**src/rtl/seq_multiplier.sv**
```systemverilog
// Sequential shift-add multiplier: one WIDTH+1 bit adder reused over WIDTH cycles,
// unsigned or two's-complement per operation, start/busy/done handshake.
`timescale 1ns/1ps
module seq_multiplier #(
  parameter int WIDTH = 4
) (
  input  logic                 clk,
  input  logic                 rst,
  input  logic                 start,
  input  logic                 signed_mode,
  input  logic [WIDTH-1:0]     a,
  input  logic [WIDTH-1:0]     b,
  output logic                 busy,
  output logic                 done,
  output logic [2*WIDTH-1:0]   product
);

  localparam int CW = $clog2(WIDTH + 1);
  localparam logic [CW-1:0] LAST_CNT = CW'(WIDTH - 1);

  // Handshake: start is sampled only while busy=0 (state IDLE); done is a
  // one-cycle pulse with product already valid; product holds until the next done.
  typedef enum logic [1:0] {
    IDLE   = 2'd0,
    CALC   = 2'd1,
    FINISH = 2'd2
  } state_t;

  state_t               state_q, state_d;
  logic [WIDTH-1:0]     mcand_q, mcand_d;
  logic [WIDTH-1:0]     mplier_q, mplier_d;
  logic [2*WIDTH:0]     acc_q, acc_d;
  logic [CW-1:0]        cnt_q, cnt_d;
  logic                 neg_q, neg_d;
  logic                 done_q, done_d;
  logic [2*WIDTH-1:0]   product_q, product_d;

  logic [WIDTH-1:0]     a_mag, b_mag;
  logic [WIDTH:0]       sum;
  logic [2*WIDTH:0]     acc_sum;
  logic [2*WIDTH-1:0]   acc_low;

  // The magnitude of the most-negative value, 2^(WIDTH-1), still fits unsigned in WIDTH bits.
  always_comb begin
    a_mag = (signed_mode && a[WIDTH-1]) ? -a : a;
    b_mag = (signed_mode && b[WIDTH-1]) ? -b : b;
  end

  // acc_q[2*WIDTH] is always 0 after a shift, so the WIDTH+1 bit sum keeps the carry.
  always_comb begin
    sum     = acc_q[2*WIDTH:WIDTH] + (mplier_q[0] ? {1'b0, mcand_q} : '0);
    acc_sum = {sum, acc_q[WIDTH-1:0]};
    acc_low = acc_q[2*WIDTH-1:0];
  end

  always_comb begin
    state_d   = state_q;
    mcand_d   = mcand_q;
    mplier_d  = mplier_q;
    acc_d     = acc_q;
    cnt_d     = cnt_q;
    neg_d     = neg_q;
    done_d    = 1'b0;
    product_d = product_q;
    case (state_q)
      IDLE: begin
        if (start) begin
          mcand_d  = a_mag;
          mplier_d = b_mag;
          neg_d    = signed_mode & (a[WIDTH-1] ^ b[WIDTH-1]);
          acc_d    = '0;
          cnt_d    = '0;
          state_d  = CALC;
        end
      end
      CALC: begin
        acc_d    = acc_sum >> 1;
        mplier_d = mplier_q >> 1;
        cnt_d    = cnt_q + CW'(1);
        if (cnt_q == LAST_CNT) begin
          state_d = FINISH;
        end
      end
      FINISH: begin
        product_d = neg_q ? -acc_low : acc_low;
        done_d    = 1'b1;
        state_d   = IDLE;
      end
      default: begin
        state_d = IDLE;
      end
    endcase
  end

  always_ff @(posedge clk or posedge rst) begin
    if (rst) begin
      state_q   <= IDLE;
      mcand_q   <= '0;
      mplier_q  <= '0;
      acc_q     <= '0;
      cnt_q     <= '0;
      neg_q     <= 1'b0;
      done_q    <= 1'b0;
      product_q <= '0;
    end else begin
      state_q   <= state_d;
      mcand_q   <= mcand_d;
      mplier_q  <= mplier_d;
      acc_q     <= acc_d;
      cnt_q     <= cnt_d;
      neg_q     <= neg_d;
      done_q    <= done_d;
      product_q <= product_d;
    end
  end

  assign busy    = (state_q != IDLE);
  assign done    = done_q;
  assign product = product_q;

endmodule

```
**config.mk**
```make
export PLATFORM = ihp-sg13g2
export DESIGN_NAME = seq_multiplier
export DESIGN_NICKNAME = d
export VERILOG_FILES = /design/src/rtl/seq_multiplier.sv
export SDC_FILE = /design/constraint.sdc
export NUM_CORES = 1
export LEC_CHECK = 0
export ABC_AREA = 1
export ABC_CLOCK_PERIOD_IN_PS = 900
export BUFFER_PORTS_ARGS = -buffer_cell sg13g2_buf_2
export CORE_MARGIN = 25
export CORE_UTILIZATION = 51
export DETAILED_ROUTE_END_ITERATION = 8
export GPL_ROUTABILITY_DRIVEN = 0
export MAX_ROUTING_LAYER = Metal4
export PLACE_DENSITY = 0.87
export SLEW_MARGIN = 5
export SYNTH_ARGS = -nofsm -noshare
export SYNTH_HDL_FRONTEND = slang
export SYNTH_SLANG_ARGS = --single-unit
```
**constraint.sdc**
```tcl
create_clock -name clk -period 0.9 [get_ports clk]
set_input_delay 0.045 -clock clk [delete_from_list [all_inputs] [get_ports clk]]
set_output_delay 0.045 -clock clk [all_outputs]
set_load 0.005 [all_outputs]
```
==> impl_metrics.json, run 1 <==
{
  "outcome": "complete, no violations",
  "final_common_cell": "nand2_1",
  "leakage_nw": 136,
  "antenna_found_initial": 0,
  "worstPathCellList": "inv_4 > nor2_2 > inv_4 > buf_1 > a21oi_2 > o21ai_1 > o21ai_1",
  "dieArea_um2": 15500,
  "io_pins": 22,
  "grt_pass1_vias": 1312,
  "fill_cells": 281,
  "worstPathRequired_ns": 0.99,
  "synthXorXnorAreaFrac_pct": 4.10,
  "final_nets": 251,
  "most-common-layout-cells": "nand2_1, dfrbpq_1, buf_1, buf_2, a21oi_1",
  "syn_inst": 185,
  "syn-cell-area_um2": 2830,
  "drv_fanout": 0,
  "start_util_pct": 53.3,
  "setup_viol": 0,
  "cts_tree": "done",
  "insertion_delay_ns": 0.22,
  "gr-total-overflow": 0,
  "drt_iter0_markers": 57,
  "reg2regPathDepth": 7,
  "ir_drop_mv": 13.5,
  "postCtsHoldBufs": 0,
  "ys_seq_area_share_pct": 53.6,
  "clock_tree.buffer_depth": 2,
  "ant_nets": 0,
  "worst_slew_pin_slew_ns": 0.225,
  "arrival_ns": 0.95,
  "wire_per_inst_um": 19.1,
  "final.setup.worst_slack_ns": 0.0434,
  "min_path_type": "in -> reg",
  "yosys_warnings": 1,
  "diodes": 0,
  "syn_area_per_cell_um2": 15.3,
  "cp_slowest_cell": "dfrbpq_2",
  "synth_compound_area_share_pct": 15.3,
  "skew_ns": 0.00441,
  "die_w_um": 125,
  "synth_seq_cells": 31,
  "place_ws_ns": 0.0308,
  "finalCriticalPeriod_ns": 0.857,
  "grt_usage_pct": 6.05,
  "syn-num-nets": 197,
  "max_freq_mhz": 1170,
  "slew-limit-headroom_pct": 91.0,
  "finalWirelength_mm": 4.65,
  "vias_per_cell": 5.50,
  "cp_max_fo": 6,
  "crit_path_start_kind": "flip-flop",
  "slowest_delay_ns": 0.22,
  "drv_slew": 0,
  "fin_crit_sh_pct": 95.2,
  "core_um2": 5310,
  "dp_cells": 228,
  "fin_cells": 244,
  "h-tree-depth": 3,
  "tapCellCount": 0,
  "grt_first_pass_wirelength_mm": 7.42,
  "wl_metal2_mm": 2.49,
  "critical_path_class": "reg -> reg",
  "area_growth_pct": 20.6,
  "max_cap_viol_count": 0,
  "vias": 1342,
  "die_height_um": 125,
  "drt_pre_antenna_iters": 4,
  "clkSinkCount": 31,
  "clk_pin_slew_ns": 0.04,
  "cts_root_buffer": "buf_4",
  "hpwl_mm": 3.59,
  "synth-main-ff-cell": "dfrbpq_1",
  "numCtsBuffers": 9,
  "synthSimpleGateAreaFrac_pct": 20.6,
  "rows": 19,
  "worstSetupEndpointType": "flip-flop",
  "grt_max_degree": 9,
  "dr_wl_metal4_um": 111,
  "drive_gt1_share_pct": 20.9,
  "worstHoldPathCells": 3,
  "synthMuxAreaShare_pct": 0.641,
  "ys_types": 22,
  "drc": 0,
  "whs_ns": 0.00977,
  "port_buffers": 21,
  "power_density_nw_per_um2": 1540,
  "dr_wl_metal3_mm": 2.05,
  "synth_comb_area_leader": "simple AND/OR/NAND/NOR gates",
  "final_hold_viol_count": 0
}
==> critical path: cells and delay by family (launching register included) <==
family	cells	cell delay, ns
DFF	1	0.22
buffers and inverters	3	0.21
AOI/OAI and AO/OA	3	0.21
and+or+nand+nor	1	0.09
==> logic make-up (layout without fill, tap and decap cells) <==
family	count (synthesis)	in the layout
buf+inv	25	84
flops	31	31
compound gates	46	46
simple gates	74	74
mux	1	1
xor+xnor	8	8
==> flip-flops by register name (all words and copies together) (netlist names) <==
name	count
cnt_q	3
product	8
acc_q	8
mcand_q	4
mplier_q	4
done	1
state_q	2
neg_q	1
==> Yosys cell counts (all sizes together), types with 7 or more instances <==
master	instances	area share [%]
inv	23	5.3
dfrbpq	31	54
nand3	10	3.2
nand2	36	9.4
a21oi	23	7.6
xnor2	7	3.6
o21ai	19	6.1
nor2	21	5.5
==> power by group <==
part           internal [mW]  switching (mW)
sequential              2.68           0.231
clock                  0.443           0.335
combinational          0.679           0.900
total                   3.81            1.47
==> repair_timing <==
action | in CTS | in global routing
gates resized for setup | 0 | 10
endpoints found under the setup margin | 0 | 10
setup buffers | 0 | 0
==> per-stage QoR <==
| step | TNS (ns) | util, % | total power, mW | cell area (µm²) |
|---|---|---|---|---|
| 2_1_floorplan | -0.0266 | - | 3.88 | 2830 |
| 3_3_place_gp | 0 | 60.4 | 4.40 | 3210 |
| 3_5_place_dp | 0 | 60.4 | 4.45 | 3210 |
| 4_1_cts | 0 | 63.8 | 5.26 | 3390 |
| 5_1_grt | -0.00992 | 64.4 | 5.60 | 3420 |
| 6_report | 0 | 64.4 | 5.27 | 3420 |
==> per-layer routing <==
metal	share of wire [%]	track usage (%)
Metal2	53	10.9
Metal3	44	7.02
Metal4	2.4	0
Metal5	0	-
==> path summary, 6_finish.rpt <==
check                           start         end  slack, ns
max                        state_q[0]    acc_q[3]       0.04
max in group asynchronous         rst    acc_q[0]       0.46
min in group asynchronous         rst    acc_q[2]       0.15
min reg2reg                  cnt_q[2]  state_q[1]       0.28
min                              a[3]  mcand_q[3]       0.01
max reg2reg                state_q[0]    acc_q[3]       0.04
==> layout make-up <==
class | instances | area (µm²) | area share (%)
multi-input combinational | 129 | 1170 | 34.4
clock buffer | 15 | 174 | 5.10
sequential | 31 | 1520 | 44.6
inverter | 23 | 152 | 4.46
clock inverter | 1 | 5.44 | 0.159
timing repair buffer | 45 | 386 | 11.3
Note: power is estimated with default switching activity, not from simulation.
==> run 2: changes to the inputs <==
Settings changed: CAP_MARGIN from default to 40, CORE_UTILIZATION 51 to 50, HOLD_SLACK_MARGIN from default to 0.05, PLACE_DENSITY 0.87 to 0.85.
==> run 2 against run 1 <==
Effect of this change:
- sequential power about the same
- final cell count increased by 3.7%
- critical path depth unchanged
- die area increased by 1.2%
- non-clock buffer count increased by 9
- via count increased by 0.52%
- clock power decreased by 0.5%
- first-iteration DRC count increased by 49%
- hold slack improved by 0.054 ns
- total power increased by 1.3%
- maximum frequency decreased by 0.84%
- sequential share of layout area decreased by 1.4 points
==> impl_metrics.json, run 2 (same netlist as run 1, synthesis figures left out) <==
{
  "fin_tns_setup_ns": 0,
  "clkSinkCount": 31,
  "start_util_pct": 53.0,
  "io_pins": 22,
  "grt_pass1_vias": 1315,
  "outcome": "complete, no violations",
  "arrival_ns": 0.96,
  "dr_wl_metal3_mm": 2.00,
  "max_freq_mhz": 1160,
  "die_height_um": 125,
  "numCtsBuffers": 9,
  "gr-total-overflow": 0,
  "slew-limit-headroom_pct": 90.9,
  "worstSetupEndpointType": "flip-flop",
  "fin_cells": 253,
  "ant_nets": 0,
  "cts_tree": "done",
  "drt_pre_antenna_iters": 4,
  "worst_slew_pin_slew_ns": 0.227,
  "ir_drop_mv": 9.02,
  "wire_per_inst_um": 19.6,
  "vias_per_cell": 5.33,
  "core_um2": 5340,
  "dp_cells": 231,
  "worstPathRequired_ns": 1.00,
  "die_w_um": 125,
  "drv_fanout": 0,
  "grt_max_degree": 9,
  "diodes": 0,
  "drc": 0,
  "slowest_delay_ns": 0.20,
  "final_nets": 260,
  "critical_path_class": "reg -> reg",
  "fin_crit_sh_pct": 96.0,
  "vias": 1349,
  "drv_slew": 0,
  "postLayoutCellArea_um2": 3530,
  "path_buf_inv": 2,
  "crit_path_start_kind": "flip-flop",
  "grt_setup_unrepaired": "yes",
  "tapCellCount": 0,
  "cpLargestDelayFamily": "simple AND/OR/NAND/NOR gates",
  "insertion_delay_ns": 0.22,
  "final_hold_viol_count": 0,
  "h-tree-depth": 3,
  "final_common_cell": "nand2_1",
  "hpwl_mm": 3.68,
  "most-common-layout-cells": "nand2_1, buf_1, dfrbpq_1, buf_2, a21oi_1",
  "finalCriticalPeriod_ns": 0.864,
  "skew_ns": 0.00431,
  "min_path_type": "in -> reg",
  "drive_gt1_share_pct": 20.6,
  "worstPathCellList": "inv_2 > nand4_1 > nand2_2 > buf_1 > nand3_1 > nand3b_1 > nand2_1",
  "antenna_found_initial": 0,
  "clock_tree.buffer_depth": 2,
  "port_buffers": 21,
  "cp_max_fo": 5,
  "max_cap_viol_count": 0,
  "setup_viol": 0,
  "grt_first_pass_wirelength_mm": 7.97,
  "dieArea_um2": 15700,
  "grt_usage_pct": 6.46,
  "wl_metal2_mm": 2.84,
  "whs_ns": 0.0638,
  "drt_iter0_markers": 85,
  "cp_slowest_cell": "dfrbpq_1",
  "dr_wl_metal4_um": 119,
  "rows": 19,
  "dpl-instance-area_um2": 3240,
  "cts_root_buffer": "buf_4",
  "leakage_nw": 129,
  "clk_pin_slew_ns": 0.04,
  "finalWirelength_mm": 4.96,
  "area_growth_pct": 24.7,
  "power_density_nw_per_um2": 1510
}
[run 2: changes by cell type in the layout (fill, tap and decap cells not counted), sizes merged]
cell	previous run	this run
dlygate4sd3	0	4
buf	60	65
[run 2: worst paths after layout]
path	startpoint	end	slack [ns]	cells past startpoint
max	acc_q[3]	product[6]	0.04	7
min	signed_mode	mplier_q[3]	0.06	4
max reg2reg	acc_q[3]	product[6]	0.04	7
min reg2reg	cnt_q[2]	state_q[1]	0.30	1
max in group asynchronous	rst	acc_q[6]	0.45	3
min in group asynchronous	rst	acc_q[2]	0.15	2
[run 2: layout make-up]
class | count | area [µm²]
fill | 296 | 1810
clock inverter | 1 | 5.44
clock buffer | 15 | 174
multi-input combinational | 129 | 1170
timing repair buffer | 54 | 506
sequential | 31 | 1520
inverter | 23 | 152
[run 2: what timing repair did]
item	in CTS	in global routing
setup buffers	0	2
gates resized for setup	0	11
hold buffers	4	0
hold endpoints to repair	4	0
endpoints found under the setup margin	0	14
[run 2: power breakdown]
group | switching, mW | internal (mW)
clock | 0.332 | 0.443
sequential | 0.239 | 2.68
combinational | 0.920 | 0.719
[run 2: through the flow]
stage	setup slack [ns]	power, mW	utilization (%)
2_1_floorplan	-0.0240	3.88	-
6_report	0.0361	5.34	66.1
5_1_grt	-0.0443	5.72	66.1
3_5_place_dp	0.0371	4.49	60.7
3_3_place_gp	0.0698	4.42	60.7
4_1_cts	0.00753	5.31	65.3
[run 2: routing by layer]
| layer | track usage (%) | vias up | part of all wire, % |
|---|---|---|---|
| Metal5 | - | - | 0 |
| Metal4 | 0 | 0 | 2.4 |
| Metal3 | 6.72 | 23 | 40 |
| Metal2 | 12.6 | 558 | 57 |
| Metal1 | - | 768 | - |
[run 2: worst register-to-register path, stage by stage (launching register included)]
cell and delay [ns]:
dfrbpq_1 0.20, inv_2 0.05, nand4_1 0.13, nand2_2 0.08
buf_1 0.08, nand3_1 0.08, nand3b_1 0.06, nand2_1 0.05
==> run 3: changes to the inputs <==
Settings changed: RECOVER_POWER from default to 100.
==> run 3 against run 2 <==
Effect of this change:
- final cell count unchanged
- sequential share of layout area increased by 0.20 points
- register-to-register slack about the same
- critical path depth unchanged
- clock-buffer cell count unchanged
==> impl_metrics.json, run 3 (same netlist as run 1, synthesis figures left out) <==
{
  "dp_cells": 231,
  "grt_usage_pct": 6.46,
  "area_growth_pct": 24.1,
  "h-tree-depth": 3,
  "r2r-end": "product[6]",
  "antenna_found_initial": 0,
  "grt_use_metal2_pct": 12.6,
  "rows": 19,
  "slew-limit-headroom_pct": 91.0,
  "die_height_um": 125,
  "cp_slowest_cell": "dfrbpq_1",
  "ir_drop_mv": 9.03,
  "reg2regPathDepth": 7,
  "power_density_nw_per_um2": 1510,
  "drive_gt1_share_pct": 17.0,
  "final_hold_viol_count": 0,
  "dieArea_um2": 15700,
  "grt_setup_unrepaired": "yes",
  "gr-total-overflow": 0,
  "cts_tree": "done",
  "final.setup.worst_slack_ns": 0.0363,
  "p_total_mw": 5.30,
  "fin_crit_sh_pct": 96.0,
  "clkSinkCount": 31,
  "hold_end": "mplier_q[3]",
  "wire_per_inst_um": 19.6,
  "hp-start": "signed_mode",
  "worstPathRequired_ns": 1.00,
  "worstPathCellList": "inv_2 > nand4_1 > nand2_2 > buf_1 > nand3_1 > nand3b_1 > nand2_1",
  "vias": 1363,
  "leakage_nw": 129,
  "vias_per_cell": 5.39,
  "clk_pin_slew_ns": 0.04,
  "most-common-layout-cells": "buf_1, nand2_1, dfrbpq_1, a21oi_1",
  "busiest_layer": "Metal2",
  "outcome": "complete, no violations",
  "drv_slew": 0,
  "dpl-instance-area_um2": 3240,
  "drv_fanout": 0,
  "diodes": 0,
  "max_freq_mhz": 1160,
  "place_ws_ns": 0.0371,
  "critical_path_class": "reg -> reg",
  "worst_slew_pin_slew_ns": 0.226,
  "grt_max_degree": 9,
  "min_path_type": "in -> reg",
  "postLayoutCellArea_um2": 3510,
  "cp_max_fo": 5,
  "grt_first_pass_wirelength_mm": 7.97,
  "die_w_um": 125,
  "ant_nets": 0,
  "drc": 0,
  "final_common_cell": "buf_1",
  "start_util_pct": 53.0,
  "io_pins": 22,
  "drt_pre_antenna_iters": 4,
  "use_metal4_pct": 0,
  "numCtsBuffers": 9,
  "cpLargestDelayFamily": "simple AND/OR/NAND/NOR gates",
  "worstSetupEndpointType": "flip-flop",
  "worstHoldPathCells": 4,
  "hpwl_mm": 3.68,
  "clock_tree.buffer_depth": 2,
  "drt_iter0_markers": 79,
  "regToRegSetupSlack_ns": 0.04,
  "core_um2": 5340,
  "setup_viol": 0,
  "grt_pass1_vias": 1315,
  "tapCellCount": 0,
  "cts_root_buffer": "buf_4",
  "max_cap_viol_count": 0,
  "insertion_delay_ns": 0.22,
  "slowest_delay_ns": 0.20,
  "path_buf_inv": 2,
  "reg2reg_from": "acc_q[3]",
  "fin_tns_setup_ns": 0,
  "path_depth": 7,
  "finalCriticalPeriod_ns": 0.864,
  "finalWirelength_mm": 4.97,
  "arrival_ns": 0.96,
  "crit_path_start_kind": "flip-flop",
  "fin_cells": 253,
  "final_nets": 260,
  "port_buffers": 21,
  "skew_ns": 0.00409,
  "use_metal3_pct": 6.72
}
## run 3: changes by cell type in the layout (fill, tap and decap cells not counted)
cell   before  now
buf_1      29   38
buf_2      25   16
## run 3: final cells by class
type | count | area, µm²
Multi-Input combinational cell | 129 | 1170
Inverter | 23 | 152
Sequential cell | 31 | 1520
Clock inverter | 1 | 5.44
Timing Repair Buffer | 54 | 490
Clock buffer | 15 | 174
Fill cell | 301 | 1830
## run 3: worst max-delay path by stage
| stage | start | endpoint | slack (ns) |
|---|---|---|---|
| finish | acc_q[3] | product[6] | 0.04 |
| global route | acc_q[3] | product[6] | -0.04 |
| CTS | state_q[1] | mcand_q[1] | 0.008 |
| detailed placement | state_q[1] | mcand_q[1] | 0.04 |
| global placement | acc_q[3] | product[7] | 0.07 |
| floorplan | state_q[0] | cnt_q[2] | -0.02 |
## run 3: tightest hold or removal path, stage by stage
cell     delay, ns
buf_2         0.07
o21ai_1       0.05
nand3_1       0.04
o21ai_1       0.04
## run 3: timing repair
action / 4_1_cts / 5_1_grt
hold endpoints to repair: 4 / 0
endpoints found under the setup margin: 0 / 14
hold buffers: 4 / 0
resized for setup: 0 / 11
setup buffers: 0 / 2
## run 3: per-stage QoR
stage          hold slack, ns  utilization, %
2_1_floorplan           0.148               -
3_3_place_gp            0.235            60.7
3_5_place_dp            0.236            60.7
4_1_cts                0.0513            65.3
5_1_grt                0.0632            65.8
6_report               0.0626            65.8
## run 3: layer usage
| metal | wire (µm) | up-vias |
|---|---|---|
| Metal1 | - | 766 |
| Metal2 | 2840 | 569 |
| Metal3 | 1990 | 28 |
| Metal4 | 141 | 0 |
| Metal5 | 0 | - |
## run 3: power by group
part	switching (mW)	internal, mW
Clock	0.332	0.443
Sequential	0.235	2.68
Combinational	0.920	0.684
